===== src/rtl/ppi_pkg.sv =====
// Shared types and constants for the PPI bus master: FSM states, PPI register
// addresses and control-word bit positions.
package ppi_pkg;

  typedef enum logic [2:0] {
    IDLE,
    SETUP,
    STROBE,
    HOLD,
    DONE
  } ppi_state_t;

  localparam logic [1:0] PPI_PORT_A = 2'd0;
  localparam logic [1:0] PPI_PORT_B = 2'd1;
  localparam logic [1:0] PPI_PORT_C = 2'd2;
  localparam logic [1:0] PPI_CTRL   = 2'd3;

  // Control word: bit 7 set = mode-set word, clear = port C bit set/reset.
  localparam int PPI_CW_MODE_SET_BIT = 7;
  localparam int PPI_CW_BSR_SEL_LSB  = 1;
  localparam int PPI_CW_BSR_VAL_BIT  = 0;

  function automatic int max3(input int a, input int b, input int c);
    int m;
    m = (a > b) ? a : b;
    return (m > c) ? m : c;
  endfunction

endpackage


===== src/rtl/ppi_wait_counter.sv =====
// Loadable down-counter with zero flag; times the setup, strobe and hold
// phases of a PPI bus cycle. Saturates at zero.
module ppi_wait_counter #(
  parameter int CNT_W = 2
) (
  input  logic             clk,
  input  logic             Reset,
  input  logic             load,
  input  logic [CNT_W-1:0] load_val,
  output logic             zero
);

  logic [CNT_W-1:0] cnt;

  always_ff @(posedge clk) begin
    if (Reset) begin
      cnt <= '0;
    end else if (load) begin
      cnt <= load_val;
    end else if (cnt != '0) begin
      cnt <= cnt - 1'b1;
    end
  end

  assign zero = (cnt == '0);

endmodule


===== src/rtl/ppi_bus_master.sv =====
// Single-word initiator for the PPI chip bus with programmable setup/strobe/hold.
// Optional feature macro: PPI_CTRL_SHADOW_EN (control-word shadow, bus-less reads of address 3).
module ppi_bus_master
  import ppi_pkg::*;
#(
  parameter int SETUP_CYC  = 1,
  parameter int STROBE_CYC = 2,
  parameter int HOLD_CYC   = 1
) (
  input  logic       clk,
  input  logic       Reset,
  input  logic       req_valid,
  output logic       req_ready,
  input  logic       req_write,
  input  logic [1:0] req_addr,
  input  logic [7:0] req_wdata,
  output logic       rsp_valid,
  output logic [7:0] rsp_rdata,
  output logic       CS_n,
  output logic       RD_n,
  output logic       WR_n,
  output logic [1:0] A,
  output logic [7:0] D_out,
  output logic       D_oe,
  input  logic [7:0] D_in
);

  localparam int CNT_W = $clog2(max3(SETUP_CYC, STROBE_CYC, HOLD_CYC) + 1);
  localparam logic [CNT_W-1:0] SETUP_LD  = CNT_W'(SETUP_CYC - 1);
  localparam logic [CNT_W-1:0] STROBE_LD = CNT_W'(STROBE_CYC - 1);
  localparam logic [CNT_W-1:0] HOLD_LD   = CNT_W'(HOLD_CYC - 1);

  ppi_state_t state, state_nxt;
  logic       lat_write;
  logic [1:0] lat_addr;
  logic [7:0] lat_wdata;
  logic       accept, shadow_hit, capture_rd;
  logic       cnt_load, cnt_zero;
  logic [CNT_W-1:0] cnt_ld_val;

  logic       wr_eff, bus_on;
  logic [1:0] addr_eff;
  logic [7:0] wdata_eff;
  logic       cs_n_nxt, rd_n_nxt, wr_n_nxt, d_oe_nxt, ready_nxt, rsp_valid_nxt;
  logic [1:0] a_nxt;
  logic [7:0] d_out_nxt;

  assign accept     = req_valid && req_ready;
  assign capture_rd = (state == STROBE) && cnt_zero && !lat_write;

  ppi_wait_counter #(.CNT_W(CNT_W)) u_wait (
    .clk      (clk),
    .Reset    (Reset),
    .load     (cnt_load),
    .load_val (cnt_ld_val),
    .zero     (cnt_zero)
  );

`ifdef PPI_CTRL_SHADOW_EN
  logic [7:0] ctrl_shadow;
  assign shadow_hit = !req_write && (req_addr == PPI_CTRL);

  always_ff @(posedge clk) begin
    if (Reset) begin
      ctrl_shadow <= '0;
    end else if (accept && req_write && (req_addr == PPI_CTRL)) begin
      ctrl_shadow <= req_wdata;
    end
  end
`else
  assign shadow_hit = 1'b0;
`endif

  always_comb begin
    state_nxt  = state;
    cnt_load   = 1'b0;
    cnt_ld_val = SETUP_LD;
    case (state)
      IDLE: begin
        if (accept) begin
          if (shadow_hit) begin
            state_nxt = DONE;
          end else begin
            state_nxt = SETUP;
            cnt_load  = 1'b1;
          end
        end
      end
      SETUP: begin
        if (cnt_zero) begin
          state_nxt  = STROBE;
          cnt_load   = 1'b1;
          cnt_ld_val = STROBE_LD;
        end
      end
      STROBE: begin
        if (cnt_zero) begin
          state_nxt  = HOLD;
          cnt_load   = 1'b1;
          cnt_ld_val = HOLD_LD;
        end
      end
      HOLD:    if (cnt_zero) state_nxt = DONE;
      DONE:    state_nxt = IDLE;
      default: state_nxt = IDLE;
    endcase
  end

  // Outputs are registered from the next state, so the accept cycle's request
  // fields are forwarded directly instead of waiting for the latch.
  always_comb begin
    wr_eff        = accept ? req_write : lat_write;
    addr_eff      = accept ? req_addr  : lat_addr;
    wdata_eff     = accept ? req_wdata : lat_wdata;
    bus_on        = (state_nxt == SETUP) || (state_nxt == STROBE) || (state_nxt == HOLD);
    cs_n_nxt      = !bus_on;
    rd_n_nxt      = !((state_nxt == STROBE) && !wr_eff);
    wr_n_nxt      = !((state_nxt == STROBE) && wr_eff);
    a_nxt         = bus_on ? addr_eff : 2'd0;
    d_oe_nxt      = bus_on && wr_eff;
    d_out_nxt     = d_oe_nxt ? wdata_eff : 8'h00;
    ready_nxt     = (state_nxt == IDLE);
    rsp_valid_nxt = (state_nxt == DONE);
  end

  always_ff @(posedge clk) begin
    if (Reset) begin
      state     <= IDLE;
      req_ready <= 1'b0;
      rsp_valid <= 1'b0;
      CS_n      <= 1'b1;
      RD_n      <= 1'b1;
      WR_n      <= 1'b1;
      A         <= 2'd0;
      D_out     <= 8'h00;
      D_oe      <= 1'b0;
      lat_write <= 1'b0;
      lat_addr  <= 2'd0;
      lat_wdata <= 8'h00;
    end else begin
      state     <= state_nxt;
      req_ready <= ready_nxt;
      rsp_valid <= rsp_valid_nxt;
      CS_n      <= cs_n_nxt;
      RD_n      <= rd_n_nxt;
      WR_n      <= wr_n_nxt;
      A         <= a_nxt;
      D_out     <= d_out_nxt;
      D_oe      <= d_oe_nxt;
      if (accept) begin
        lat_write <= req_write;
        lat_addr  <= req_addr;
        lat_wdata <= req_wdata;
      end
    end
  end

  always_ff @(posedge clk) begin
    if (Reset) begin
      rsp_rdata <= 8'h00;
    end else if (capture_rd) begin
      rsp_rdata <= D_in;
`ifdef PPI_CTRL_SHADOW_EN
    end else if (accept && shadow_hit) begin
      rsp_rdata <= ctrl_shadow;
`endif
    end
  end

endmodule


===== config.mk =====
export PLATFORM = asap7
export DESIGN_NAME = ppi_bus_master
export DESIGN_NICKNAME = d
export VERILOG_FILES = /design/src/rtl/ppi_pkg.sv /design/src/rtl/ppi_wait_counter.sv /design/src/rtl/ppi_bus_master.sv
export SDC_FILE = /design/constraint.sdc
export NUM_CORES = 1
export LEC_CHECK = 0
export CORE_ASPECT_RATIO = 1.1
export CORE_MARGIN = 0.5
export CORE_UTILIZATION = 53
export CORNER = TC
export DETAILED_ROUTE_END_ITERATION = 8
export DONT_BUFFER_PORTS = 1
export PLACE_DENSITY = 0.73
export SKIP_CTS_REPAIR_TIMING = 1
export SYNTH_ARGS = -nofsm -noshare
export SYNTH_HDL_FRONTEND = slang
export SYNTH_SLANG_ARGS = --single-unit

===== constraint.sdc =====
# times in ps, capacitances in fF
create_clock -name clk -period 240 [get_ports clk]
set_input_delay 48 -clock clk [delete_from_list [all_inputs] [get_ports clk]]
set_output_delay 48 -clock clk [all_outputs]
set_load 1 [all_outputs]

* Word level (Yosys, flattened, before mapping)
Cells that the tools add are included.
Cells by class: add/subtract/negate cells 1, reduce and logical (&&, ||, !) cells 21, equal/unequal tests 7, multiplexer cells 15, bitwise operators 2
Operators by type and width (count):
- $eq 3x2->1 const B | 4
- $mux 3 | 4
- $pmux 3 s4 | 1
- $mux 8 | 1
- $eq 3x1->1 const B | 2
- $logic_and 1x1->1 | 6
- $logic_not 3->1 | 2
- $mux 2 | 3
- $reduce_or 2->1 | 3
- $logic_not 1->1 | 5
- $mux 1 | 5
- $reduce_bool 2->1 | 2
- $eq 3x3->1 const B | 1
- $logic_not 2->1 | 1
- $logic_or 1x1->1 | 2
- $not 1->1 | 2
- $pmux 1 s2 | 1
- $sub 2x1->2 const B | 1
Word-level totals: register bits 40

* Longest topological paths before layout
Gate-level depths: netlist (run 1).
depth in word-level cells 9, mapped depth 7, mapped depth without buffers 4

* By module
From an unflattened synthesis (run 1), not the netlist that was laid out.
Second synthesis, totals: cell total of the unflattened synthesis 183, area, all modules 22.964 um2
Modules (own cells, without submodules):
- ppi_bus_master | cells each 173, instances 1, area each 21.651 um2
- ppi_wait_counter | cells each 10, instances 1, area each 1.312 um2

* Least setup slack after synthesis (run 1)
OpenSTA, ideal clock, no wires.
kind register to register, start register u_wait.cnt[1], end register rsp_rdata[2], data required time 219.9 ps, cell stages (with the launch flop) 7, setup slack 3.6 ps, arrival 216.2 ps, path through DFFHQNx1 NAND2x1 OR5x1 BUFx6f BUFx12f NAND2x1 OA211x2
Between the ends: cells in the longest elaborated chain, start to end 3
Ends and longest elaborated chain:
- start, declared | line ppi_wait_counter.sv:13 | logic [CNT_W-1:0] cnt;
- start signal, assigned | line ppi_wait_counter.sv:19 | cnt <= load_val;
- start signal, assigned | line ppi_wait_counter.sv:21 | cnt <= cnt - 1'b1;
- $logic_not 2->1 | line ppi_wait_counter.sv:25 | assign zero = (cnt == '0);
- $logic_and 1x1->1 (2 in a row) | line ppi_bus_master.sv:49 | assign capture_rd = (state == STROBE) && cnt_zero && !lat_write;
- end signal, assigned | line ppi_bus_master.sv:162 | rsp_rdata <= D_in;
- end, declared | line ppi_bus_master.sv:18 | output logic [7:0] rsp_rdata,
No other way between the ends. A chain may end at the register's enable or synchronous reset.

* Final worst setup path (run 1)
start register state[0], end register rsp_rdata[4]
Between the ends: cells in the longest elaborated chain, start to end 3
Ends and longest elaborated chain:
- start, declared | line ppi_bus_master.sv:33 | ppi_state_t state, state_nxt;
- start signal, assigned | line ppi_bus_master.sv:141 | state <= state_nxt;
- $eq 3x2->1 | line ppi_bus_master.sv:49
- $logic_and 1x1->1 (2 in a row) | line ppi_bus_master.sv:49
No other way between the ends.

==> metrics.cfg, run 1 <==
[outcome]
status = finished clean

[synthesis]
synth_fa_ha_area_share_pct = 0
syn_area_um2 = 22.7
synth_top_area_share_pct = 50.1
synthSimpleGateAreaFrac_pct = 26.9
synth.most_common_cell = DFFHQNx1
ys.flop_type = DFFHQNx1
async_reset_ff_share_pct = 0
syn_nets = 193
synth_seq_cells = 39
synth_comb_area_leader = simple AND/OR/NAND/NOR gates
synth.largest_area_cell = DFFHQNx1
synth_compound_gate_area_share_pct = 9.70
synthTopCellsByArea = DFFHQNx1, NAND2x1, INVx1
syn_area_per_cell_um2 = 0.133
ys_types = 23
yosys_warnings = 1
seq_area_frac_synth_pct = 50.1
postSynthCellCount = 171
synth_xor_xnor_area_share_pct = 0
synth.top_cells.by_count = DFFHQNx1, INVx1, NAND2x1

[grt]
use_m3_pct = 15.9
grt_usage_pct = 8.27
grt_pass1_vias = 1361
m4_usage_pct = 4.41
grt_start_max_net_pins = 22
grt-busiest-layer = M2
grt_pass1_wl_um = 571
gr-total-overflow = 0
grt_use_m2_pct = 16.6

[final_layout]
nFillCells = 210
final_cells = 229
syn2layout_area_growth_pct = 10.0
drive_gt1_share_pct = 24.6
diodes = 0
design_area_um2 = 25.0
final_core_util_pct = 60.1
nNetsFinal = 200

[clock_tree]
cts_buffers = 5
h-tree-depth = 2
cts.sinks = 39
root_buffer = BUFx2
clk_pin_slew_ps = 37
clockBufferDepth = 2
cts_tree = built
clk_latency_ps = 53

[sta]
slew_viol_final = 0
tightestPinTransition_ps = 58.6
max-slew-margin-rel_pct = 81.7
fin_crit_ps = 226
period_share_pct = 94.1
rsz0062_at_grt = no
fin_setup_tns_ps = 0
worst_slack_ps = 14.2
setup_viol = 0
skew_ps = 4.90
hold_viol = 0
fmax_mhz = 4430
timing.hold.ws_ps = 5.33

[floorplanning]
die_x_um = 7.24
io_pins = 46
rows = 25
dieArea_um2 = 56.9
die_h_um = 7.86
coreArea_um2 = 41.6
start_util_pct = 54.6

[pwr]
power_density_nw_per_um2 = 17700
power_uw = 442
vdd.ir_drop.worst_uv = 3920
leakage_nw = 21.5

[worst_setup_path]
crit_arrival_ps = 266
r2r-start = state[0]
r2r_cells = 5
critPathMaxFanout = 16
crit_type = reg2reg
rrSetupSlack_ps = 14
end_kind = flip-flop
critical_path_required_ps = 281
start_kind = flip-flop
r2r-end = rsp_rdata[4]

[placed_design]
numPortBuffers = 0
place_inst = 218
dp_worst_setup_slack_ps = 11.1
place_area_um2 = 23.7
gp_congestion = 0.508
dp_hpwl_um = 257

[routing]
drt_pre_antenna_iters = 2
drt_iter0_markers = 17
postRouteAntennaNets = 0
drc_errors = 0
viasPerCell = 6.09
via_count = 1394
wl_per_cell_um = 1.50
routed_wl_um = 344

[worst_hold_path]
min_to = lat_addr[0]
worst_hold_startpoint = req_addr[0]
min_path_cells = 1
hp-class = in2reg

[job]
max_cap_violations = 0

routing by layer:
metal	up-vias	wire length (µm)
M7	-	0
M2	716	126
M1	567	-
M6	0	0
M4	28	36
M5	0	20
M3	83	162
worst max-delay path by stage:
stage | from | slack, ps | to | cells after the start
CTS | req_ready | 8 | D_out[4] | 4
detailed placement | req_ready | 11 | D_out[2] | 4
global placement | req_ready | 17 | D_out[3] | 4
floorplan | u_wait.cnt[1] | 4 | rsp_rdata[2] | 6
finish | state[0] | 14 | rsp_rdata[4] | 5
global route | state[0] | 5 | rsp_rdata[4] | 5
logic make-up after synthesis:
logic type	Yosys count
AOI/OAI and AO/OA	20
buffers and inverters	46
DFF	39
and+or+nand+nor	66
worst max-delay path: stages (launching register included):
cell	delay, ps
DFFHQNx1	76
INVx1	22
OR5x1	45
BUFx6f	28
NAND2x1	13
OA211x2	28
sequential cells by signal, indices dropped and copies added (netlist names):
| register | cells |
|---|---|
| A | 2 |
| CS_n | 1 |
| D_oe | 1 |
| D_out | 8 |
| RD_n | 1 |
| WR_n | 1 |
| lat_addr | 2 |
| lat_wdata | 8 |
| lat_write | 1 |
| req_ready | 1 |
| rsp_rdata | 8 |
| rsp_valid | 1 |
| state | 2 |
| u_wait.cnt | 2 |
where the power goes:
| group | total [mW] | internal [mW] | switching, mW | leakage (nW) |
|---|---|---|---|---|
| clock | 0.140 | 0.0775 | 0.0620 | 1.33 |
| sequential | 0.224 | 0.216 | 0.00880 | 8.63 |
| combinational | 0.0777 | 0.0358 | 0.0418 | 11.6 |
| total | 0.442 | 0.329 | 0.113 | 21.5 |
placed cells by master (no fill, tap or decap), types with 2 or more instances in the layout:
cell / count
BUFx6f: 2
INVx1: 31
DFFHQNx1: 39
OR5x1: 2
AO21x1: 3
BUFx4f: 2
AND4x1: 9
AND3x1: 11
OR4x1: 2
OR3x1: 11
AND2x2: 5
NAND2x1: 21
OAI21x1: 3
AND5x1: 2
OA21x2: 3
BUFx3: 8
OA211x2: 10
BUFx2: 8
layout make-up:
class	instances	area (µm²)	share of cell area, %
clock buffers	8	1.04	4.15
inverters	33	1.56	6.25
multi-input cells	86	8.33	33.4
well taps	50	1.46	5.84
flip-flops and latches	39	11.4	45.6
repair buffers	13	1.21	4.85
Note: power is estimated with default switching activity, not from simulation.
==> run 2: changes to the inputs <==
==> constraint.sdc (replaced) <==
# times in ps, capacitances in fF
create_clock -name clk -period 240 [get_ports clk]
set_input_delay 36 -clock clk [delete_from_list [all_inputs] [get_ports clk]]
set_output_delay 36 -clock clk [all_outputs]
set_load 1 [all_outputs]
==> run 2 against run 1 <==
  * Sequential share of layout area decreased by 1.2 points
  * Via count rose by 2.3%
  * Fmax up 0.24%
  * Power grew 0.64%
  * Cell count is 3.9% higher
  * Clock skew rose by 0.12 ps
==> metrics.cfg, run 2 (synthesized netlist as in run 1, its figures left out) <==
[placed_design]
gp_congestion = 0.508  ; unchanged
dp_worst_setup_slack_ps = 11.1  ; unchanged
dp_hpwl_um = 257  ; unchanged
numPortBuffers = 0  ; unchanged

[clock_tree]
h-tree-depth = 2  ; unchanged
clk_pin_slew_ps = 34  ; -3 ps
cts.sinks = 39  ; unchanged
root_buffer = BUFx2
cts_buffers = 5  ; unchanged
clockBufferDepth = 2  ; unchanged
clk_latency_ps = 53  ; about the same
cts_tree = built

[sta]
slew_viol_final = 0  ; unchanged
period_share_pct = 93.8  ; -0.22 points
hold_viol = 0  ; unchanged
max-slew-margin-rel_pct = 81.7  ; unchanged
rsz0062_at_grt = no
worst_slack_ps = 14.8  ; +0.533 ps
skew_ps = 5.01  ; +0.117 ps
tightestPinTransition_ps = 58.6  ; -0.0000305 ps
fmax_mhz = 4440  ; +0.24%
fin_setup_tns_ps = 0  ; unchanged
setup_viol = 0  ; unchanged
fin_crit_ps = 225  ; -0.533 ps

[pwr]
leakage_nw = 22.1  ; +2.9%
switching_share_pct = 25.6  ; +0.052 points
internal_power_uw = 331  ; +0.57%
power_density_nw_per_um2 = 17400  ; -1.9%
p_seq_share_pct = 50.5  ; -0.3 points
power.switching_uw = 114  ; +0.85%
vdd.ir_drop.worst_uv = 3970  ; +1.2%
power_frac_comb_pct = 18.1  ; +0.5 points
p_clk_share_pct = 31.4  ; -0.2 points

[routing]
routed-wl-m4_um = 35  ; -2.8%
drt_pre_antenna_iters = 2  ; unchanged
drt_iter0_markers = 26  ; +9
routed_wl_um = 346  ; +0.58%
wl_per_cell_um = 1.45  ; -3.2%
m2_length_um = 125  ; -0.79%
postRouteAntennaNets = 0  ; unchanged
drc_errors = 0  ; unchanged
via_count = 1426  ; +2.3%
viasPerCell = 5.99  ; -1.6%
dr_wl_m3_um = 165  ; +1.9%

[final_layout]
multi_input_area_um2 = 8.33  ; unchanged
top_regs = D_out x8, lat_wdata x8, rsp_rdata x8
mostFrequentLayoutCells = DFFHQNx1, INVx1, NAND2x1
layout_commonest_cell = DFFHQNx1
syn2layout_area_growth_pct = 12.9
nNetsFinal = 209  ; +4.5%
register_area_um2 = 11.4  ; unchanged
diodes = 0  ; unchanged
nFillCells = 208  ; -0.95%
drive_gt1_share_pct = 28.2  ; +3.6 points

[job]
max_cap_violations = 0  ; unchanged

[grt]
gr-total-overflow = 0  ; unchanged
grt_pass1_vias = 1361  ; unchanged
grt_pass1_wl_um = 571  ; unchanged
grt_start_max_net_pins = 22  ; unchanged
grt_usage_pct = 8.27  ; unchanged

[outcome]
status = finished clean

[worst_setup_path]
crit_path_max_incr_delay_ps = 76  ; about the same
start_kind = flip-flop
crit_chain = INVx1 > OR5x1 > BUFx6f > NAND2x1 > OA211x2
critical_path_required_ps = 281  ; about the same
crit_slowest_cell = DFFHQNx1
crit_type = reg2reg
critPathMaxFanout = 16  ; unchanged
crit_arrival_ps = 266  ; about the same
end_kind = flip-flop

[floorplanning]
dieArea_um2 = 56.9  ; unchanged
io_pins = 46  ; unchanged
die_x_um = 7.24  ; unchanged
rows = 25  ; unchanged
die_h_um = 7.86  ; unchanged
coreArea_um2 = 41.6  ; unchanged
start_util_pct = 54.6  ; unchanged

[worst_hold_path]
hp-class = in2reg

-- run 2: cell count changes in the layout (fill, tap and decap cells not counted), sizes merged --
| cell | delta |
|---|---|
| BUF | +9 |
-- run 2: critical path, delay by kind of cell (launching register included) --
| kind | cells | cell delay (ps) |
|---|---|---|
| and+or+nand+nor | 2 | 58 |
| AOI/OAI and AO/OA | 1 | 28 |
| DFF | 1 | 76 |
| buffers and inverters | 2 | 50 |
-- run 2: worst paths after layout --
kind	cells past startpoint	slack (ps)	to	startpoint
hold / removal	3	6	u_wait.cnt[0]	Reset
setup / recovery	5	15	rsp_rdata[4]	state[0]
hold reg to reg	2	61	D_out[1]	lat_wdata[1]
setup reg to reg	5	15	rsp_rdata[4]	state[0]
-- run 2: per-layer routing --
metal,vias up,global-route usage (%),share of wire (%)
M4,28,4.41,10
M6,0,0,0
M5,0,3.60,5.5
M7,-,0,0
M2,728,16.6,36
M1,585,-,-
M3,85,15.9,48
-- run 2: power by group through the flow --
stage / Combinational [mW] / Clock [mW] / Sequential [mW]
after detailed placement: 0.0758 / 0 / 0.233
after CTS: 0.0760 / 0.141 / 0.224
after global placement: 0.0743 / 0 / 0.233
after floorplan: 0.0717 / 0 / 0.231
after global routing: 0.0850 / 0.146 / 0.225
final: 0.0803 / 0.140 / 0.225
-- run 2: per-stage QoR --
step | std cells | area (µm²) | power [mW] | utilization (%) | hold WS [ps]
6_report | 238 | 25.6 | 0.445 | 61.6 | 6.27
5_1_grt | 238 | 25.6 | 0.456 | 61.6 | 3.74
4_1_cts | 226 | 24.7 | 0.441 | 59.5 | -33.1
3_5_place_dp | 218 | 23.7 | 0.309 | 57.0 | 31.7
3_3_place_gp | 218 | 23.7 | 0.307 | 57.0 | 31.8
2_1_floorplan | 171 | 22.7 | 0.303 | - | 30.7
-- run 2: final cells by class --
type	count	area share [%]
Sequential cell	39	44.4
Timing Repair Buffer	22	7.29
Clock buffer	8	4.04
Multi-Input combinational cell	86	32.5
Inverter	33	6.09
Tap cell	50	5.69
==> run 3: changes to the inputs <==
- PLACE_DENSITY: 0.73 -> 0.71
- clock period: 240 -> 210 ps (I/O delays scaled with it)
==> run 3 against run 2 <==
  * Sequential share of layout area fell by 1.5 points
  * Combinational power grew 27%
  * Hold slack got worse by 0.24 ps
  * Critical path type unchanged
  * Final area is 3.5% higher
  * Die area unchanged
  * The run now ends with negative setup slack unresolved
  * Largest power group unchanged
  * Critical path depth is the same
  * Cell count increased by 5.9%
  * Critical endpoint is now rsp_rdata[0]
  * Global-route usage down 0.077 points
==> metrics.cfg, run 3 (synthesized netlist as in run 1, its figures left out) <==
[final_layout]
diodes = 0  ; unchanged
multi_input_area_um2 = 8.38  ; +0.70%
drive_gt1_share_pct = 34.2  ; +6.0 points
layout_commonest_cell = DFFHQNx1
nFillCells = 219  ; +5.3%
nNetsFinal = 223  ; +6.7%
register_area_um2 = 11.4  ; +0.13%
mostFrequentLayoutCells = DFFHQNx1, INVx1, BUFx2
final_cells = 252  ; +5.9%
syn2layout_area_growth_pct = 16.9
top_regs = D_out x8, lat_wdata x8, rsp_rdata x8

[sta]
slew_viol_final = 0  ; unchanged
max-slew-margin-rel_pct = 82.1  ; +0.42 points
tightestPinTransition_ps = 57.3  ; -1.35 ps
skew_ps = 4.07  ; -0.941 ps
rsz0062_at_grt = yes
hold_viol = 0  ; unchanged
period_share_pct = 106  ; +12 points
fmax_mhz = 4500  ; +1.4%
timing.hold.ws_ps = 6.04  ; -0.236 ps
setup_viol = 12  ; +12
fin_crit_ps = 222  ; -3.22 ps
worst_slack_ps = -12.0  ; -26.8 ps

[floorplanning]
die_x_um = 7.24  ; unchanged
coreArea_um2 = 41.6  ; unchanged
io_pins = 46  ; unchanged
rows = 25  ; unchanged
dieArea_um2 = 56.9  ; unchanged
start_util_pct = 54.6  ; unchanged
die_h_um = 7.86  ; unchanged

[grt]
m4_usage_pct = 3.65  ; -0.76 points
grt_start_max_net_pins = 22  ; unchanged
grt_usage_pct = 8.20  ; -0.077 points
gr-total-overflow = 0  ; unchanged
use_m3_pct = 15.9  ; unchanged
grt_pass1_vias = 1385  ; +1.8%
grt-busiest-layer = M2
grt_use_m2_pct = 17.2  ; +0.61 points
grt_pass1_wl_um = 572  ; +0.18%

[worst_setup_path]
crit_slowest_cell = DFFHQNx1
crit_path_max_incr_delay_ps = 68  ; -8 ps
worst-path-buf-inv = 1  ; -1
end_kind = flip-flop
crit_type = reg2reg
critical_path_required_ps = 250  ; -30 ps
crit_family = simple AND/OR/NAND/NOR gates
critPathMaxFanout = 8  ; -8
crit_chain = NAND2x2 > OR5x1 > BUFx6f > NAND2x1 > OA211x2
start_kind = flip-flop
crit_arrival_ps = 263  ; -3 ps

[routing]
via_count = 1482  ; +3.9%
drt_iter0_markers = 13  ; -50%
wl_per_cell_um = 1.45  ; -0.37%
routed_wl_um = 365  ; +5.5%
viasPerCell = 5.88  ; -1.8%
drc_errors = 0  ; unchanged
postRouteAntennaNets = 0  ; unchanged
drt_pre_antenna_iters = 2  ; unchanged

[pwr]
power_density_nw_per_um2 = 18100  ; +4.4%
switching_share_pct = 26.8  ; +1.2 points
leakage_nw = 23.7  ; +7.0%
vdd.ir_drop.worst_uv = 3770  ; -5.1%
power_frac_comb_pct = 21.3  ; +3.2 points
power.switching_uw = 129  ; +13%
p_seq_share_pct = 53.5  ; +3.0 points
p_clk_share_pct = 25.2  ; -6.2 points
internal_power_uw = 352  ; +6.3%

[placed_design]
place_inst = 224  ; +2.8%
numPortBuffers = 0  ; unchanged
gp_congestion = 0.488  ; -4.0%
dp_hpwl_um = 256  ; -0.70%

[clock_tree]
cts.sinks = 39  ; unchanged
root_buffer = BUFx2
clk_pin_slew_ps = 34  ; about the same
cts_tree = built
clk_latency_ps = 52  ; about the same
cts_buffers = 5  ; unchanged
clockBufferDepth = 2  ; unchanged
h-tree-depth = 2  ; unchanged

[worst_hold_path]
hp-class = in2reg

[outcome]
violations = negative setup slack
status = complete, but fails checks

[job]
max_cap_violations = 0  ; unchanged

run 3: metrics by stage:
step / util (%) / worst slack, ps / area, µm² / TNS, ps / power, mW
after CTS: 60.0 / -12.0 / 24.9 / -113 / 0.474
after detailed placement: 58.3 / -11.7 / 24.2 / -90.8 / 0.360
after global placement: 58.3 / -7.33 / 24.2 / -57.7 / 0.358
after floorplan: - / -26.3 / 22.7 / -164 / 0.347
final: 63.8 / -12.0 / 26.5 / -80.9 / 0.481
after global routing: 63.8 / -15.9 / 26.5 / -151 / 0.493
run 3: cell type report:
class	instances	share of cell area, %
clock buffers	8	2.69
inverters	33	5.88
multi-input cells	86	31.6
flip-flops and latches	39	42.9
well taps	50	5.50
repair buffers	36	11.4
run 3: worst register-to-register path, stage by stage, from the launching register on:
cell and delay [ps]:
DFFHQNx1 68, NAND2x2 18, OR5x1 56, BUFx6f 27, NAND2x1 15, OA211x2 27
run 3: power by group through the flow:
stage	logic [mW]	registers, mW	clock network, mW
floorplan	0.0821	0.264	0
global placement	0.0914	0.267	0
detailed placement	0.0929	0.267	0
CTS	0.0932	0.257	0.123
global route	0.107	0.258	0.128
finish	0.102	0.257	0.121
run 3: final timing paths:
kind,start,depth (start not counted),slack (ps),endpoint
min,req_wdata[2],2,6,lat_wdata[2]
max,u_wait.cnt[0],5,-12,rsp_rdata[0]
min reg2reg,lat_wdata[3],2,61,D_out[3]
max reg2reg,u_wait.cnt[0],5,-12,rsp_rdata[0]
run 3: routing by layer:
layer | wire length, µm | up-vias | share of wire [%]
M6 | 0 | 0 | 0
M3 | 170 | 89 | 47
M7 | 0 | - | 0
M1 | - | 613 | -
M4 | 34 | 25 | 9.3
M5 | 20 | 0 | 5.5
M2 | 138 | 755 | 38
